**src/rtl/dm_timer_resp.sv**
```systemverilog
// dm_timer_resp: target side of the dm_* data-memory handshake in front of a 32-bit
// timer/compare peripheral with a level interrupt. Each accepted request is
// completed after WAIT_STATES extra cycles by a one-cycle done pulse.
//
// Register window (offset = dm_addr_i[3:2]):
//   0 CTRL    [0] enable, [1] irq_en, [2] autoreload
//   1 COUNT   free-running counter while enabled
//   2 COMPARE match value
//   3 STATUS  [0] match flag, write-1-to-clear
//
// Ports:
//   clk_i            system clock
//   rst_i            asynchronous active-low reset
//   dm_addr_i        byte address from the CPU
//   dm_data_s_i      store data
//   dm_data_select_i byte enables, bit n covers data[8n+7:8n]
//   dm_store_i       store request
//   dm_load_i        load request
//   dm_data_l_o      load data, held until the next load completes
//   dm_ready_o       high while a new request can be accepted
//   dm_store_done_o  one-cycle store completion pulse
//   dm_load_done_o   one-cycle load completion pulse
//   irq_o            STATUS.flag & CTRL.irq_en, registered

module dm_timer_resp #(
    parameter logic [31:0] BASE_ADDR   = 32'h1002_0000,
    parameter int unsigned WAIT_STATES = 1
) (
    input  logic        clk_i,
    input  logic        rst_i,
    input  logic [31:0] dm_addr_i,
    input  logic [31:0] dm_data_s_i,
    input  logic [3:0]  dm_data_select_i,
    input  logic        dm_store_i,
    input  logic        dm_load_i,
    output logic [31:0] dm_data_l_o,
    output logic        dm_ready_o,
    output logic        dm_store_done_o,
    output logic        dm_load_done_o,
    output logic        irq_o
);

    typedef enum logic [1:0] {StIdle, StWait, StDone} state_e;

    localparam logic [3:0] WsBits   = WAIT_STATES[3:0];
    localparam bit         HasWait  = (WsBits != 4'd0);
    localparam logic [3:0] WaitLast = HasWait ? (WsBits - 4'd1) : 4'd0;

    localparam logic [1:0] OffCtrl    = 2'd0;
    localparam logic [1:0] OffCount   = 2'd1;
    localparam logic [1:0] OffCompare = 2'd2;
    localparam logic [1:0] OffStatus  = 2'd3;

    state_e      state_q, state_d;
    logic [3:0]  wcnt_q, wcnt_d;
    logic [1:0]  off_q, off_d;
    logic [31:0] wdata_q, wdata_d;
    logic [3:0]  sel_q, sel_d;
    logic        is_store_q, is_store_d;

    logic [2:0]  ctrl_q, ctrl_d;
    logic [31:0] count_q, count_d;
    logic [31:0] compare_q, compare_d;
    logic        flag_q, flag_d;
    logic        irq_q, irq_d;

    logic [31:0] data_l_q, data_l_d;
    logic        ready_q, ready_d;
    logic        load_done_q, load_done_d;
    logic        store_done_q, store_done_d;

    logic        addr_hit;
    logic        req_valid;
    logic        enter_done;
    logic        wr_en;
    logic        match;
    logic [31:0] rd_data;

    // Byte lanes below the word offset play no part in decode.
    logic unused_addr_bits;
    assign unused_addr_bits = ^dm_addr_i[1:0];

    function automatic logic [31:0] merge_bytes(input logic [31:0] old_val,
                                                input logic [31:0] new_val,
                                                input logic [3:0]  sel);
        logic [31:0] res;
        res = old_val;
        for (int i = 0; i < 4; i++) begin
            if (sel[i]) begin
                res[8*i +: 8] = new_val[8*i +: 8];
            end
        end
        return res;
    endfunction

    always_comb begin
        state_d      = state_q;
        wcnt_d       = wcnt_q;
        off_d        = off_q;
        wdata_d      = wdata_q;
        sel_d        = sel_q;
        is_store_d   = is_store_q;
        ctrl_d       = ctrl_q;
        count_d      = count_q;
        compare_d    = compare_q;
        flag_d       = flag_q;
        data_l_d     = data_l_q;
        load_done_d  = 1'b0;
        store_done_d = 1'b0;
        rd_data      = 32'd0;

        addr_hit  = (dm_addr_i[31:4] == BASE_ADDR[31:4]);
        req_valid = (dm_load_i | dm_store_i) & addr_hit;

        // Handshake sequencing
        case (state_q)
            StIdle: begin
                if (req_valid) begin
                    off_d      = dm_addr_i[3:2];
                    wdata_d    = dm_data_s_i;
                    sel_d      = dm_data_select_i;
                    is_store_d = dm_store_i;  // store wins when both are raised
                    if (HasWait) begin
                        state_d = StWait;
                        wcnt_d  = WaitLast;
                    end else begin
                        state_d = StDone;
                    end
                end
            end
            StWait: begin
                if (wcnt_q == 4'd0) begin
                    state_d = StDone;
                end else begin
                    wcnt_d = wcnt_q - 4'd1;
                end
            end
            StDone: begin
                state_d = StIdle;
            end
            default: begin
                state_d = StIdle;
            end
        endcase

        ready_d    = (state_d == StIdle);
        enter_done = (state_d == StDone) && (state_q != StDone);

        // Read mux uses the offset of the transaction entering DONE, so a
        // zero-wait request reads its own register on the capture edge.
        case (off_d)
            OffCtrl:    rd_data = {29'd0, ctrl_q};
            OffCount:   rd_data = count_q;
            OffCompare: rd_data = compare_q;
            default:    rd_data = {31'd0, flag_q};
        endcase

        if (enter_done) begin
            store_done_d = is_store_d;
            load_done_d  = ~is_store_d;
            if (!is_store_d) begin
                data_l_d = rd_data;
            end
        end

        // Timer; a bus write to COUNT overrides increment and reload
        match = ctrl_q[0] && (count_q == compare_q);
        if (ctrl_q[0]) begin
            count_d = (match && ctrl_q[2]) ? 32'd0 : count_q + 32'd1;
        end

        // Stores commit on the edge that leaves DONE
        wr_en = (state_q == StDone) && is_store_q;
        if (wr_en) begin
            case (off_q)
                OffCtrl: begin
                    if (sel_q[0]) begin
                        ctrl_d = wdata_q[2:0];
                    end
                end
                OffCount:   count_d   = merge_bytes(count_q, wdata_q, sel_q);
                OffCompare: compare_d = merge_bytes(compare_q, wdata_q, sel_q);
                default: begin
                    if (sel_q[0] && wdata_q[0]) begin
                        flag_d = 1'b0;
                    end
                end
            endcase
        end

        // A match in the same cycle as a clear leaves the flag set
        if (match) begin
            flag_d = 1'b1;
        end

        irq_d = flag_q & ctrl_q[1];
    end

    always_ff @(posedge clk_i or negedge rst_i) begin
        if (!rst_i) begin
            state_q      <= StIdle;
            wcnt_q       <= 4'd0;
            off_q        <= 2'd0;
            wdata_q      <= 32'd0;
            sel_q        <= 4'd0;
            is_store_q   <= 1'b0;
            ctrl_q       <= 3'd0;
            count_q      <= 32'd0;
            compare_q    <= 32'hFFFF_FFFF;
            flag_q       <= 1'b0;
            irq_q        <= 1'b0;
            data_l_q     <= 32'd0;
            ready_q      <= 1'b1;
            load_done_q  <= 1'b0;
            store_done_q <= 1'b0;
        end else begin
            state_q      <= state_d;
            wcnt_q       <= wcnt_d;
            off_q        <= off_d;
            wdata_q      <= wdata_d;
            sel_q        <= sel_d;
            is_store_q   <= is_store_d;
            ctrl_q       <= ctrl_d;
            count_q      <= count_d;
            compare_q    <= compare_d;
            flag_q       <= flag_d;
            irq_q        <= irq_d;
            data_l_q     <= data_l_d;
            ready_q      <= ready_d;
            load_done_q  <= load_done_d;
            store_done_q <= store_done_d;
        end
    end

    assign dm_data_l_o     = data_l_q;
    assign dm_ready_o      = ready_q;
    assign dm_store_done_o = store_done_q;
    assign dm_load_done_o  = load_done_q;
    assign irq_o           = irq_q;

endmodule

```
**config.mk**
```make
export PLATFORM = asap7
export DESIGN_NAME = dm_timer_resp
export DESIGN_NICKNAME = d
export VERILOG_FILES = /design/src/rtl/dm_timer_resp.sv
export SDC_FILE = /design/constraint.sdc
export NUM_CORES = 1
export LEC_CHECK = 0
export BUFFER_PORTS_ARGS = -buffer_cell BUFx4_ASAP7_75t_R
export CORE_UTILIZATION = 59
export CORNER = WC
export DETAILED_ROUTE_END_ITERATION = 10
export GPL_ROUTABILITY_DRIVEN = 1
export GPL_TIMING_DRIVEN = 1
export PLACE_DENSITY = 0.94
export RECOVER_POWER = 25
export SKIP_LAST_GASP = 1
export SLEW_MARGIN = 20
export SYNTH_ARGS = -nofsm -noshare
export SYNTH_HDL_FRONTEND = slang
export SYNTH_SLANG_ARGS = --single-unit
export TNS_END_PERCENT = 50
```
**constraint.sdc**
```tcl
# times in ps, capacitances in fF
create_clock -name clk_i -period 724 [get_ports clk_i]
set_clock_uncertainty 10 [all_clocks]
set_input_delay 108.6 -clock clk_i [delete_from_list [all_inputs] [get_ports clk_i]]
set_output_delay 108.6 -clock clk_i [all_outputs]
set_load 2 [all_outputs]
```
Yosys cells after proc, flatten, opt, wreduce, memory -nomap -nowiden
Index checks and enable logic that the tools add are counted.
- add/sub/neg operators: 2
- multiply operators: 0
- div/mod/pow operators: 0
- order comparisons: 0
- equal/unequal tests: 17
- shifts and indexed selects: 0
- muxes and demuxes: 25
- bitwise gates (word level): 4
- reductions and logical operators: 23
- operators with widths (kind ; number):
    two-way mux 32 bit ; 4
    case mux 32 bit (3 select lines) ; 1
    adder 32 x 1 -> 32 bit (second input constant) ; 1
    equality test 32 bit ; 1
    two-way mux 8 bit ; 4
    equality test 28 x 25 -> 1 bit (second input constant) ; 1
    AND reduction 3 bit ; 7
    != test 3 bit (second input constant) ; 4
    equality test 2 bit (second input constant) ; 4
    zero test 2 bit ; 4
    two-way mux 1 bit ; 8
    two-way mux 2 bit ; 4
    two-way mux 4 bit ; 2
    case mux 4 bit (2 select lines) ; 1
    equality test 2 x 1 -> 1 bit (second input constant) ; 3
    != test 2 bit (second input constant) ; 3
    nonzero test 2 bit ; 3
    logical AND 1 bit ; 5
    zero test 4 bit ; 1
    case mux 2 bit (2 select lines) ; 1
    AND reduction 2 bit ; 2
    subtractor 4 x 1 -> 4 bit (second input constant) ; 1
    OR reduction 3 bit ; 1
    bitwise AND 1 bit ; 2
    other kinds (3) ; 3
- bits in registers: 149
- bits in latches: 0
- memory bits (writable): 0
- bits in read-only memories: 0
- bits of input ports: 72
- memories kept: 0

Depth between registers and ports, before layout
Gate-level depths: netlist of run 1.
- word-level depth: 7
- gate-level depth with buffers: 10
- gate-level depth less buffers: 7

Least setup slack after synthesis of run 1
No wires, ideal clock.
- kind: register to register
- start point: reg count_q[0]
- end point: reg count_q[29]
- setup time: 40.0 ps
- arrival time: 586.9 ps
- required time: 674.0 ps
- path slack: 87.1 ps
- stages on the path, launching flop included: 11
- path buffers: 3
- period minus slack after synthesis: 636.9 ps
- cell sequence: DFFASRHQNx1 -> BUFx6f -> OR5x1 -> BUFx3 -> OR4x1 -> OR5x1 -> BUFx6f -> OR2x6 -> OR4x1 -> OA33x2 -> OAI21x1
- word-level cells in the longest chain between the ends: 7
- RTL lines (element ; RTL line ; source):
    start: declaration ; 62 ; logic [31:0] count_q, count_d;
    start signal: assignment ; 224 ; count_q <= count_d;
    branches (longest 3 deep; another with adder 32 x 1 -> 32 bit) ; n/a ;
    two-way mux 32 bit * ; 169 ; count_d = (match && ctrl_q[2]) ? 32'd0 : count_q + 32'd1;
    two-way mux 32 bit * ; 168 ; if (ctrl_q[0]) begin
    two-way mux 32 bit ; 175 ; case (off_q)
    two-way mux 32 bit * ; 174 ; if (wr_en) begin
Mark *: on every way between the ends.
A chain may end at the register's enable or synchronous reset.

Final worst setup path of run 1
- start point: reg count_q[1]
- end point: reg count_q[27]
Same word-level chain as after synthesis.

==> results of run 1 <==
## where the power goes
group	switching, uW	total [uW]	internal (uW)	leakage [uW]
clock network	75.7	180	105	0.104
registers	0.0000113	111	111	0.294
logic	10.3	19.6	7.82	1.45
total	86.0	312	224	1.85
## critical path: cells and delay by family, from the launching register on
family	cells	cell delay, ps
simple gates	5	385
flops	1	126
buf+inv	1	60
compound gates	1	55
## final cells by class
cell class                      instances  area [um2]
Timing Repair Buffer                  138        13.7
Tie cell                              149        6.52
Multi-Input combinational cell        540        56.6
Clock buffer                           24        4.51
Sequential cell                       149        56.5
Tap cell                              104        3.03
Inverter                               96        4.20
Clock inverter                          8       0.744
Fill cell                             917        55.1
## per-layer routing
layer | part of all wire, % | up-vias | track usage (%) | wire (um)
M3 | 52 | 908 | 26.7 | 1440
M6 | 0 | 0 | 0 | 0
M2 | 28 | 4950 | 27.3 | 787
M4 | 16 | 90 | 4.16 | 450
M5 | 3.0 | 2 | 2.96 | 83
M1 | - | 3251 | - | -
M7 | 0 | - | 0 | 0
## logic make-up after synthesis
family,Yosys count,share of synthesized area (%)
flops,149,46.3
buf+inv,159,7.35
compound gates,292,26.4
xor+xnor,25,3.29
simple gates,223,16.6
other cells,1,0.0358
## worst max path at each step
stage	depth (start not counted)	slack [ps]	to
final	7	74	count_q[27]
after global routing	7	69	count_q[27]
after CTS	7	79	count_q[27]
after detailed placement	9	80	dm_data_l_o[0]
after global placement	8	80	dm_data_l_o[2]
after floorplan	10	87	count_q[29]
## layout by cell type, fill, tap and decap left out, drive strengths merged, types with 15 or more instances in the layout
| cell type | count |
|---|---|
| AND2 | 51 |
| AO21 | 81 |
| AOI21 | 27 |
| BUF | 162 |
| DFFASRHQN | 149 |
| INV | 104 |
| NAND2 | 61 |
| NOR2 | 24 |
| OA21 | 93 |
| OAI22 | 30 |
| OR2 | 15 |
| OR3 | 34 |
| TIEHI | 149 |
| XNOR2 | 21 |
## per-stage QoR
step / util, % / hold WS, ps / std cells / power [uW]
2_1_floorplan: - / 55.8 / 997 / 120
3_3_place_gp: 69.5 / 75.5 / 1170 / 133
3_5_place_dp: 69.7 / 76.1 / 1172 / 133
4_1_cts: 72.4 / 3.03 / 1204 / 310
5_1_grt: 72.6 / 7.65 / 1208 / 318
6_report: 72.6 / 13.3 / 1208 / 312
## repair_timing
item                                   CTS  global route
resized for setup                        0             0
hold buffers                             0             2
endpoints found under the hold margin    0            19
## registers in the layout, indices dropped and copies added, names as in the netlist, 2 cells and up
register and cells:
ctrl_q 3, wdata_q 32, wcnt_q 4, compare_q 32
dm_data_l_o 32, sel_q 4, count_q 32, off_q 2
state_q 2
==> flow_metrics.env, run 1 <==
export IMPL_status="finished, final reports clean"
export IMPL_maxCapViolations=0
export IMPL_maxSlewViolCount=0
export IMPL_drtPass1Iterations=4
export IMPL_clock_latency_ps=126
export IMPL_synth_most_common_cell="DFFASRHQNx1"
export IMPL_die_w_um=16.4
export IMPL_grt_max_degree=89
export IMPL_crit_path_end_kind="flop"
export IMPL_async_flop_share_pct=100
export IMPL_post_route_drc_count=0
export IMPL_n_antenna_cell=0
export IMPL_startpoint_type="flop"
export IMPL_dpl_cell_area_um2=140
export IMPL_synth_top_area_share_pct=46.3
export IMPL_clkSinkCount=149
export IMPL_cts_tree="done"
export IMPL_dp_slack_ps=79.5
export IMPL_critPathMaxStageDelay_ps=126
export IMPL_slew_limit_headroom_pct=6.99
export IMPL_cp_slowest_cell="DFFASRHQNx1"
export IMPL_worst_pin_slew_ps=298
export IMPL_min_from="dm_data_s_i[1]"
export IMPL_crit_type="flop to flop"
export IMPL_cts_buffers=17
export IMPL_syn_area_um2=122
export IMPL_wl_per_cell_um=2.29
export IMPL_grt_usage_pct=12.5
export IMPL_synth_top_flop_cell="DFFASRHQNx1"
export IMPL_dieArea_um2=268
export IMPL_synth_area_leaders="DFFASRHQNx1 46%, OA21x2 7.8%, AO21x1 5.8%, NAND2x1 4.4%, AND2x2 3.7%"
export IMPL_die_y_um=16.4
export IMPL_postCtsSetupBuffers=0
export IMPL_worstPathCellList="OR5x1 -> OR4x1 -> OR5x1 -> BUFx2 -> OR4x1 -> OA211x2 -> OR3x1"
export IMPL_dp_hpwl_mm=1.98
export IMPL_fmax_mhz=1540
export IMPL_portBuffers=105
export IMPL_initial_core_util_pct=60.7
export IMPL_num_vias=9201
export IMPL_setup_viol=0
export IMPL_tns_ps=0
export IMPL_htreeDepth=4
export IMPL_worst_hold_path_type="input pin to flop"
export IMPL_ys_seq_area_share_pct=46.3
export IMPL_vias_per_cell=7.62
export IMPL_whs_endpoint="wdata_q[1]"
export IMPL_syn_inst=849
export IMPL_crit_fanout=9
export IMPL_routed_wl_mm=2.76
export IMPL_synthDistinctLibCells=36
export IMPL_cp_required_ps=828
export IMPL_rrSetupSlack_ps=74
export IMPL_coreArea_um2=201
export IMPL_powerDensity_nw_per_um2=2140
export IMPL_finalCritPeriodShare_pct=89.7
export IMPL_min_delay_path_depth=2
export IMPL_r2r_end="count_q[27]"
export IMPL_overflow=0
export IMPL_layout_drive_gt1_share_pct=34.1
export IMPL_critPathArrivalTime_ps=754
export IMPL_synthToLayoutAreaGrowth_pct=19.4
export IMPL_globalplace_congestion=0.612
export IMPL_grt_pass1_wl_mm=4.28
export IMPL_crit_path_start="count_q[1]"
export IMPL_fp_row_count=52
export IMPL_yosysWarnings=1
export IMPL_ctsLongestPathBuffers=2
export IMPL_fin_ws_ps=74.4
export IMPL_reg2reg_depth=7
export IMPL_io_pins=108
export IMPL_clk_pin_slew_ps=24
export IMPL_layout_nets=1163
export IMPL_p_leak_uw=1.85
export IMPL_vdd_drop_max_mv=1.39
export IMPL_yosysTopAreaCell="DFFASRHQNx1"
export IMPL_ant_nets=0
export IMPL_fin_crit_ps=650
export IMPL_ys_top_cells_by_count="149 x DFFASRHQNx1, 96 x INVx1, 93 x OA21x2, 81 x AO21x1, 61 x NAND2x1"
export IMPL_ys_ff_latch=149
export IMPL_r2r_start="count_q[1]"
export IMPL_final_area_um2=146
export IMPL_postSynthAreaPerCell_um2=0.144
export IMPL_finalHoldViolCount=0
export IMPL_cts_root_buf="BUFx4"
export IMPL_drt_iter0_drc=317
export IMPL_grt_pass1_vias=8474
export IMPL_rsz0062_at_grt="false"
No activity file was read; power rests on OpenSTA's default activity.
==> run 2: changes to the inputs <==
CTS_BUF_LIST = BUFx16f_ASAP7_75t_R   (was unset)
==> flow_metrics.env, run 2 (same netlist as run 1, synthesis figures left out) <==
export IMPL_status="finished, final reports clean"
export IMPL_fp_row_count=52
export IMPL_cts_hold_fix_buffers=0
export IMPL_min_delay_path_depth=2
export IMPL_multi_input_area_um2=56.6
export IMPL_layout_nets=1161
export IMPL_worst_pin_slew_ps=258
export IMPL_routed_wl_mm=2.77
export IMPL_cts_tree="done"
export IMPL_n_antenna_cell=0
export IMPL_dieArea_um2=268
export IMPL_setup_viol=0
export IMPL_die_w_um=16.4
export IMPL_clock_latency_ps=84
export IMPL_io_pins=108
export IMPL_cp_required_ps=784
export IMPL_clkSinkCount=149
export IMPL_final_cell_mix="149 x DFFASRHQNx1, 149 x TIEHIx1, 104 x BUFx4, 98 x INVx1, 93 x OA21x2"
export IMPL_cp_top_family="simple AND/OR/NAND/NOR gates"
export IMPL_tns_ps=0
export IMPL_grt_pass1_vias=8518
export IMPL_combPwrFrac_pct=5.6
export IMPL_initial_core_util_pct=60.7
export IMPL_wl_per_cell_um=2.30
export IMPL_finalHoldViolCount=0
export IMPL_globalplace_congestion=0.612
export IMPL_p_leak_uw=1.88
export IMPL_swShare_pct=27.5
export IMPL_num_vias=9369
export IMPL_drtPass1Iterations=4
export IMPL_cts_root_buf="BUFx16f"
export IMPL_switchingPower_uw=95.8
export IMPL_rrSetupSlack_ps=75
export IMPL_worst_hold_path_type="input pin to flop"
export IMPL_crit_type="flop to flop"
export IMPL_startpoint_type="flop"
export IMPL_num_fill_cells=890
export IMPL_slew_limit_headroom_pct=19.5
export IMPL_powerDensity_nw_per_um2=2370
export IMPL_clk_pin_slew_ps=18
export IMPL_finalCritPeriodShare_pct=89.6
export IMPL_maxSlewViolCount=0
export IMPL_post_cts_resize_count=0
export IMPL_ant_nets=0
export IMPL_coreArea_um2=201
export IMPL_ctsLongestPathBuffers=2
export IMPL_portBuffers=105
export IMPL_overflow=0
export IMPL_cp_slowest_cell="DFFASRHQNx1"
export IMPL_rsz0062_at_grt="false"
export IMPL_dp_slack_ps=79.5
export IMPL_p_int_uw=251
export IMPL_synthToLayoutAreaGrowth_pct=20.4
export IMPL_vdd_drop_max_mv=2.11
export IMPL_maxCapViolations=0
export IMPL_fin_ws_ps=75.1
export IMPL_grt_usage_pct=12.6
export IMPL_worst_path_stages=7
export IMPL_pwr_share_seq_pct=32.1
export IMPL_post_route_drc_count=0
export IMPL_postCtsSetupBuffers=0
export IMPL_dp_hpwl_mm=1.98
export IMPL_worstPathCellList="OR5x1 -> OR4x1 -> OR5x1 -> BUFx2 -> OR4x1 -> OA211x2 -> OR3x1"
export IMPL_p_clk_share_pct=62.3
export IMPL_crit_fanout=9
export IMPL_die_y_um=16.4
export IMPL_layout_drive_gt1_share_pct=33.8
export IMPL_critPathMaxStageDelay_ps=123
export IMPL_seq_area_um2=56.5
export IMPL_drt_iter0_drc=303
export IMPL_grt_pass1_wl_mm=4.32
export IMPL_htreeDepth=4
export IMPL_fin_crit_ps=649
export IMPL_cts_buffers=17
export IMPL_critPathArrivalTime_ps=709
export IMPL_fmax_mhz=1540
export IMPL_path_buf_inv=1
export IMPL_vias_per_cell=7.77
export IMPL_crit_path_end_kind="flop"
export IMPL_grt_max_degree=89
export IMPL_reg2reg_depth=7
-- run 2: path summary, 6_finish.rpt --
kind / from / to
worst max-delay path: count_q[1] / count_q[27]
worst min-delay path: dm_data_s_i[0] / wdata_q[0]
worst max register to register: count_q[1] / count_q[27]
worst min register to register: flag_q / irq_o
max in group asynchronous: rst_i / compare_q[10]
min in group asynchronous: rst_i / state_q[1]
-- run 2: layout make-up --
type,instances,area share [%]
clock buffer,17,3.71
clock inverter,15,0.764
inverter,96,2.86
multi-input combinational,540,38.5
sequential,149,38.4
tap,104,2.06
tie,149,4.43
timing repair buffer,136,9.25
-- run 2: power by group through the flow --
stage / combinational, uW / clock [uW] / sequential, uW
floorplan: 5.94 / 0 / 114
global placement: 18.5 / 0 / 114
detailed placement: 18.7 / 0 / 114
CTS: 18.7 / 217 / 112
global route: 20.6 / 224 / 112
finish: 19.4 / 218 / 112
-- run 2: metrics by stage --
step	utilization (%)	hold slack (ps)	area [um2]	total power, uW	instances
2_1_floorplan	-	55.8	129	120	997
3_3_place_gp	69.5	75.5	140	133	1170
3_5_place_dp	69.7	76.1	140	133	1172
4_1_cts	73.0	46.3	147	348	1204
5_1_grt	73.1	55.2	147	356	1206
6_report	73.1	58.0	147	349	1206
-- run 2: worst reg2reg max path, stage delays in order, from the launching register on --
cell and delay, ps:
DFFASRHQNx1 123, OR5x1 112, OR4x1 79, OR5x1 88, BUFx2 58, OR4x1 63
OA211x2 55, OR3x1 47
-- run 2: layer usage --
| layer | vias to the layer above | global-route usage [%] | routed length [um] |
|---|---|---|---|
| M1 | 3247 | - | - |
| M2 | 5031 | 27.8 | 794 |
| M3 | 990 | 26.9 | 1440 |
| M4 | 97 | 4.35 | 459 |
| M5 | 2 | 2.67 | 72 |
| M6 | 2 | 0.0237 | 0 |
| M7 | - | 0.107 | 2 |
==> run 3: changes to the inputs <==
GPL_TIMING_DRIVEN = unset   (was 1)
PLACE_DENSITY = 0.82   (was 0.94)
==> flow_metrics.env, run 3 (same netlist as run 1, synthesis figures left out) <==
export IMPL_timing_hold_ws_ps=56.7
export IMPL_seq_area_um2=56.5
export IMPL_post_cts_resize_count=0
export IMPL_reg2reg_depth=7
export IMPL_worst_hold_path_type="input pin to flop"
export IMPL_violations="slew limit"
export IMPL_portBuffers=105
export IMPL_worst_path_stages=7
export IMPL_worstPathCellList="OR3x1 -> OR5x1 -> OR5x1 -> OR2x6 -> OR4x1 -> OA33x2 -> OAI21x1"
export IMPL_vias_per_cell=7.61
export IMPL_tns_ps=0
export IMPL_critPathArrivalTime_ps=661
export IMPL_pwr_share_seq_pct=32.6
export IMPL_layout_drive_gt1_share_pct=33.7
export IMPL_initial_core_util_pct=60.7
export IMPL_p_leak_uw=1.86
export IMPL_fin_ws_ps=98.4
export IMPL_cts_buffers=17
export IMPL_path_buf_inv=0
export IMPL_setup_viol=0
export IMPL_layout_nets=1159
export IMPL_coreArea_um2=201
export IMPL_drt_iter0_drc=306
export IMPL_grt_pass1_wl_mm=4.32
export IMPL_crit_type="flop to flop"
export IMPL_r2r_end="count_q[29]"
export IMPL_cts_tree="done"
export IMPL_ctsLongestPathBuffers=2
export IMPL_cts_root_buf="BUFx16f"
export IMPL_finalHoldViolCount=0
export IMPL_cts_hold_fix_buffers=0
export IMPL_switchingPower_uw=92.5
export IMPL_synthToLayoutAreaGrowth_pct=19.8
export IMPL_routed_wl_mm=2.69
export IMPL_crit_path_start="count_q[12]"
export IMPL_htreeDepth=4
export IMPL_drtPass1Iterations=4
export IMPL_num_vias=9151
export IMPL_grt_max_degree=76
export IMPL_p_int_uw=249
export IMPL_postCtsSetupBuffers=0
export IMPL_cp_endpoint="count_q[29]"
export IMPL_crit_path_end_kind="flop"
export IMPL_multi_input_area_um2=56.6
export IMPL_status="finished, violations left"
export IMPL_num_fill_cells=1065
export IMPL_fmax_mhz=1600
export IMPL_post_route_drc_count=0
export IMPL_worst_pin_slew_ps=563
export IMPL_vdd_drop_max_mv=2.06
export IMPL_swShare_pct=26.9
export IMPL_wl_per_cell_um=2.24
export IMPL_fin_crit_ps=626
export IMPL_final_area_um2=146
export IMPL_dp_slack_ps=86.2
export IMPL_critPathMaxStageDelay_ps=118
export IMPL_grt_usage_pct=12.7
export IMPL_grt_pass1_vias=8425
export IMPL_maxCapViolations=0
export IMPL_crit_fanout=6
export IMPL_powerDensity_nw_per_um2=2350
export IMPL_clkSinkCount=149
export IMPL_n_antenna_cell=0
export IMPL_ant_nets=0
export IMPL_cpMostUsedCell="OR5x1"
export IMPL_finalCritPeriodShare_pct=86.4
export IMPL_dieArea_um2=268
export IMPL_startpoint_type="flop"
export IMPL_maxSlewViolCount=76
export IMPL_die_w_um=16.4
export IMPL_combPwrFrac_pct=5.5
export IMPL_cp_required_ps=759
export IMPL_rsz0062_at_grt="false"
export IMPL_rrSetupSlack_ps=98
export IMPL_clock_latency_ps=84
export IMPL_cp_slowest_cell="DFFASRHQNx1"
export IMPL_io_pins=108
export IMPL_dpl_cell_area_um2=140
export IMPL_die_y_um=16.4
export IMPL_fp_row_count=52
export IMPL_p_clk_share_pct=61.9
export IMPL_cp_top_family="simple AND/OR/NAND/NOR gates"
export IMPL_slew_limit_headroom_pct=-75.8
export IMPL_overflow=0
export IMPL_final_cell_mix="149 x DFFASRHQNx1, 149 x TIEHIx1, 104 x BUFx4, 98 x INVx1, 93 x OA21x2"
export IMPL_r2r_start="count_q[12]"
export IMPL_dp_hpwl_mm=1.97
export IMPL_clk_pin_slew_ps=17
export IMPL_globalplace_congestion=0.600
-- run 3: cell count changes in the layout (fill, tap and decap cells not counted), sizes merged --
cell	change
INV	-1
BUF	-2
-- run 3: layout make-up --
class	instances	area share, %
clock buffers	17	3.73
repair buffers	134	8.92
inverters	96	2.87
flip-flops and latches	149	38.6
well taps	104	2.07
multi-input cells	540	38.7
clock inverters	14	0.628
tie cells	149	4.46
-- run 3: worst min-delay path by stage --
| stage | start | endpoint | slack [ps] | cells past startpoint |
|---|---|---|---|---|
| floorplan | rst_i | compare_q[0] | 56 | 0 |
| global placement | flag_q | irq_o | 79 | 1 |
| detailed placement | dm_data_l_o[1] | dm_data_l_o[1] | 79 | 1 |
| CTS | rst_i | dm_data_l_o[29] | 40 | 1 |
| global route | dm_data_s_i[19] | wdata_q[19] | 53 | 2 |
| finish | dm_data_s_i[30] | wdata_q[30] | 57 | 2 |
-- run 3: per-layer routing --
metal | up-vias | part of all wire [%] | routed length (um) | global-route usage (%)
M1 | 3242 | - | - | -
M2 | 5031 | 32 | 855 | 29.5
M7 | - | 0 | 0 | 0
M3 | 802 | 50 | 1360 | 26.0
M6 | 0 | 0 | 0 | 0
M5 | 0 | 2.4 | 65 | 2.51
M4 | 76 | 15 | 415 | 4.02
-- run 3: metrics by stage --
| stage | cells | util [%] | power [uW] |
|---|---|---|---|
| floorplan | 997 | - | 120 |
| global placement | 1172 | 69.6 | 133 |
| detailed placement | 1172 | 69.6 | 133 |
| CTS | 1203 | 72.8 | 344 |
| global route | 1203 | 72.8 | 352 |
| finish | 1203 | 72.8 | 344 |
-- run 3: power by group through the flow --
stage / registers, uW / clock network [uW] / logic (uW)
after global routing: 112 / 220 / 20.1
after detailed placement: 114 / 0 / 18.7
final: 112 / 213 / 18.8
after CTS: 112 / 213 / 18.8
after global placement: 114 / 0 / 18.6
after floorplan: 114 / 0 / 5.94
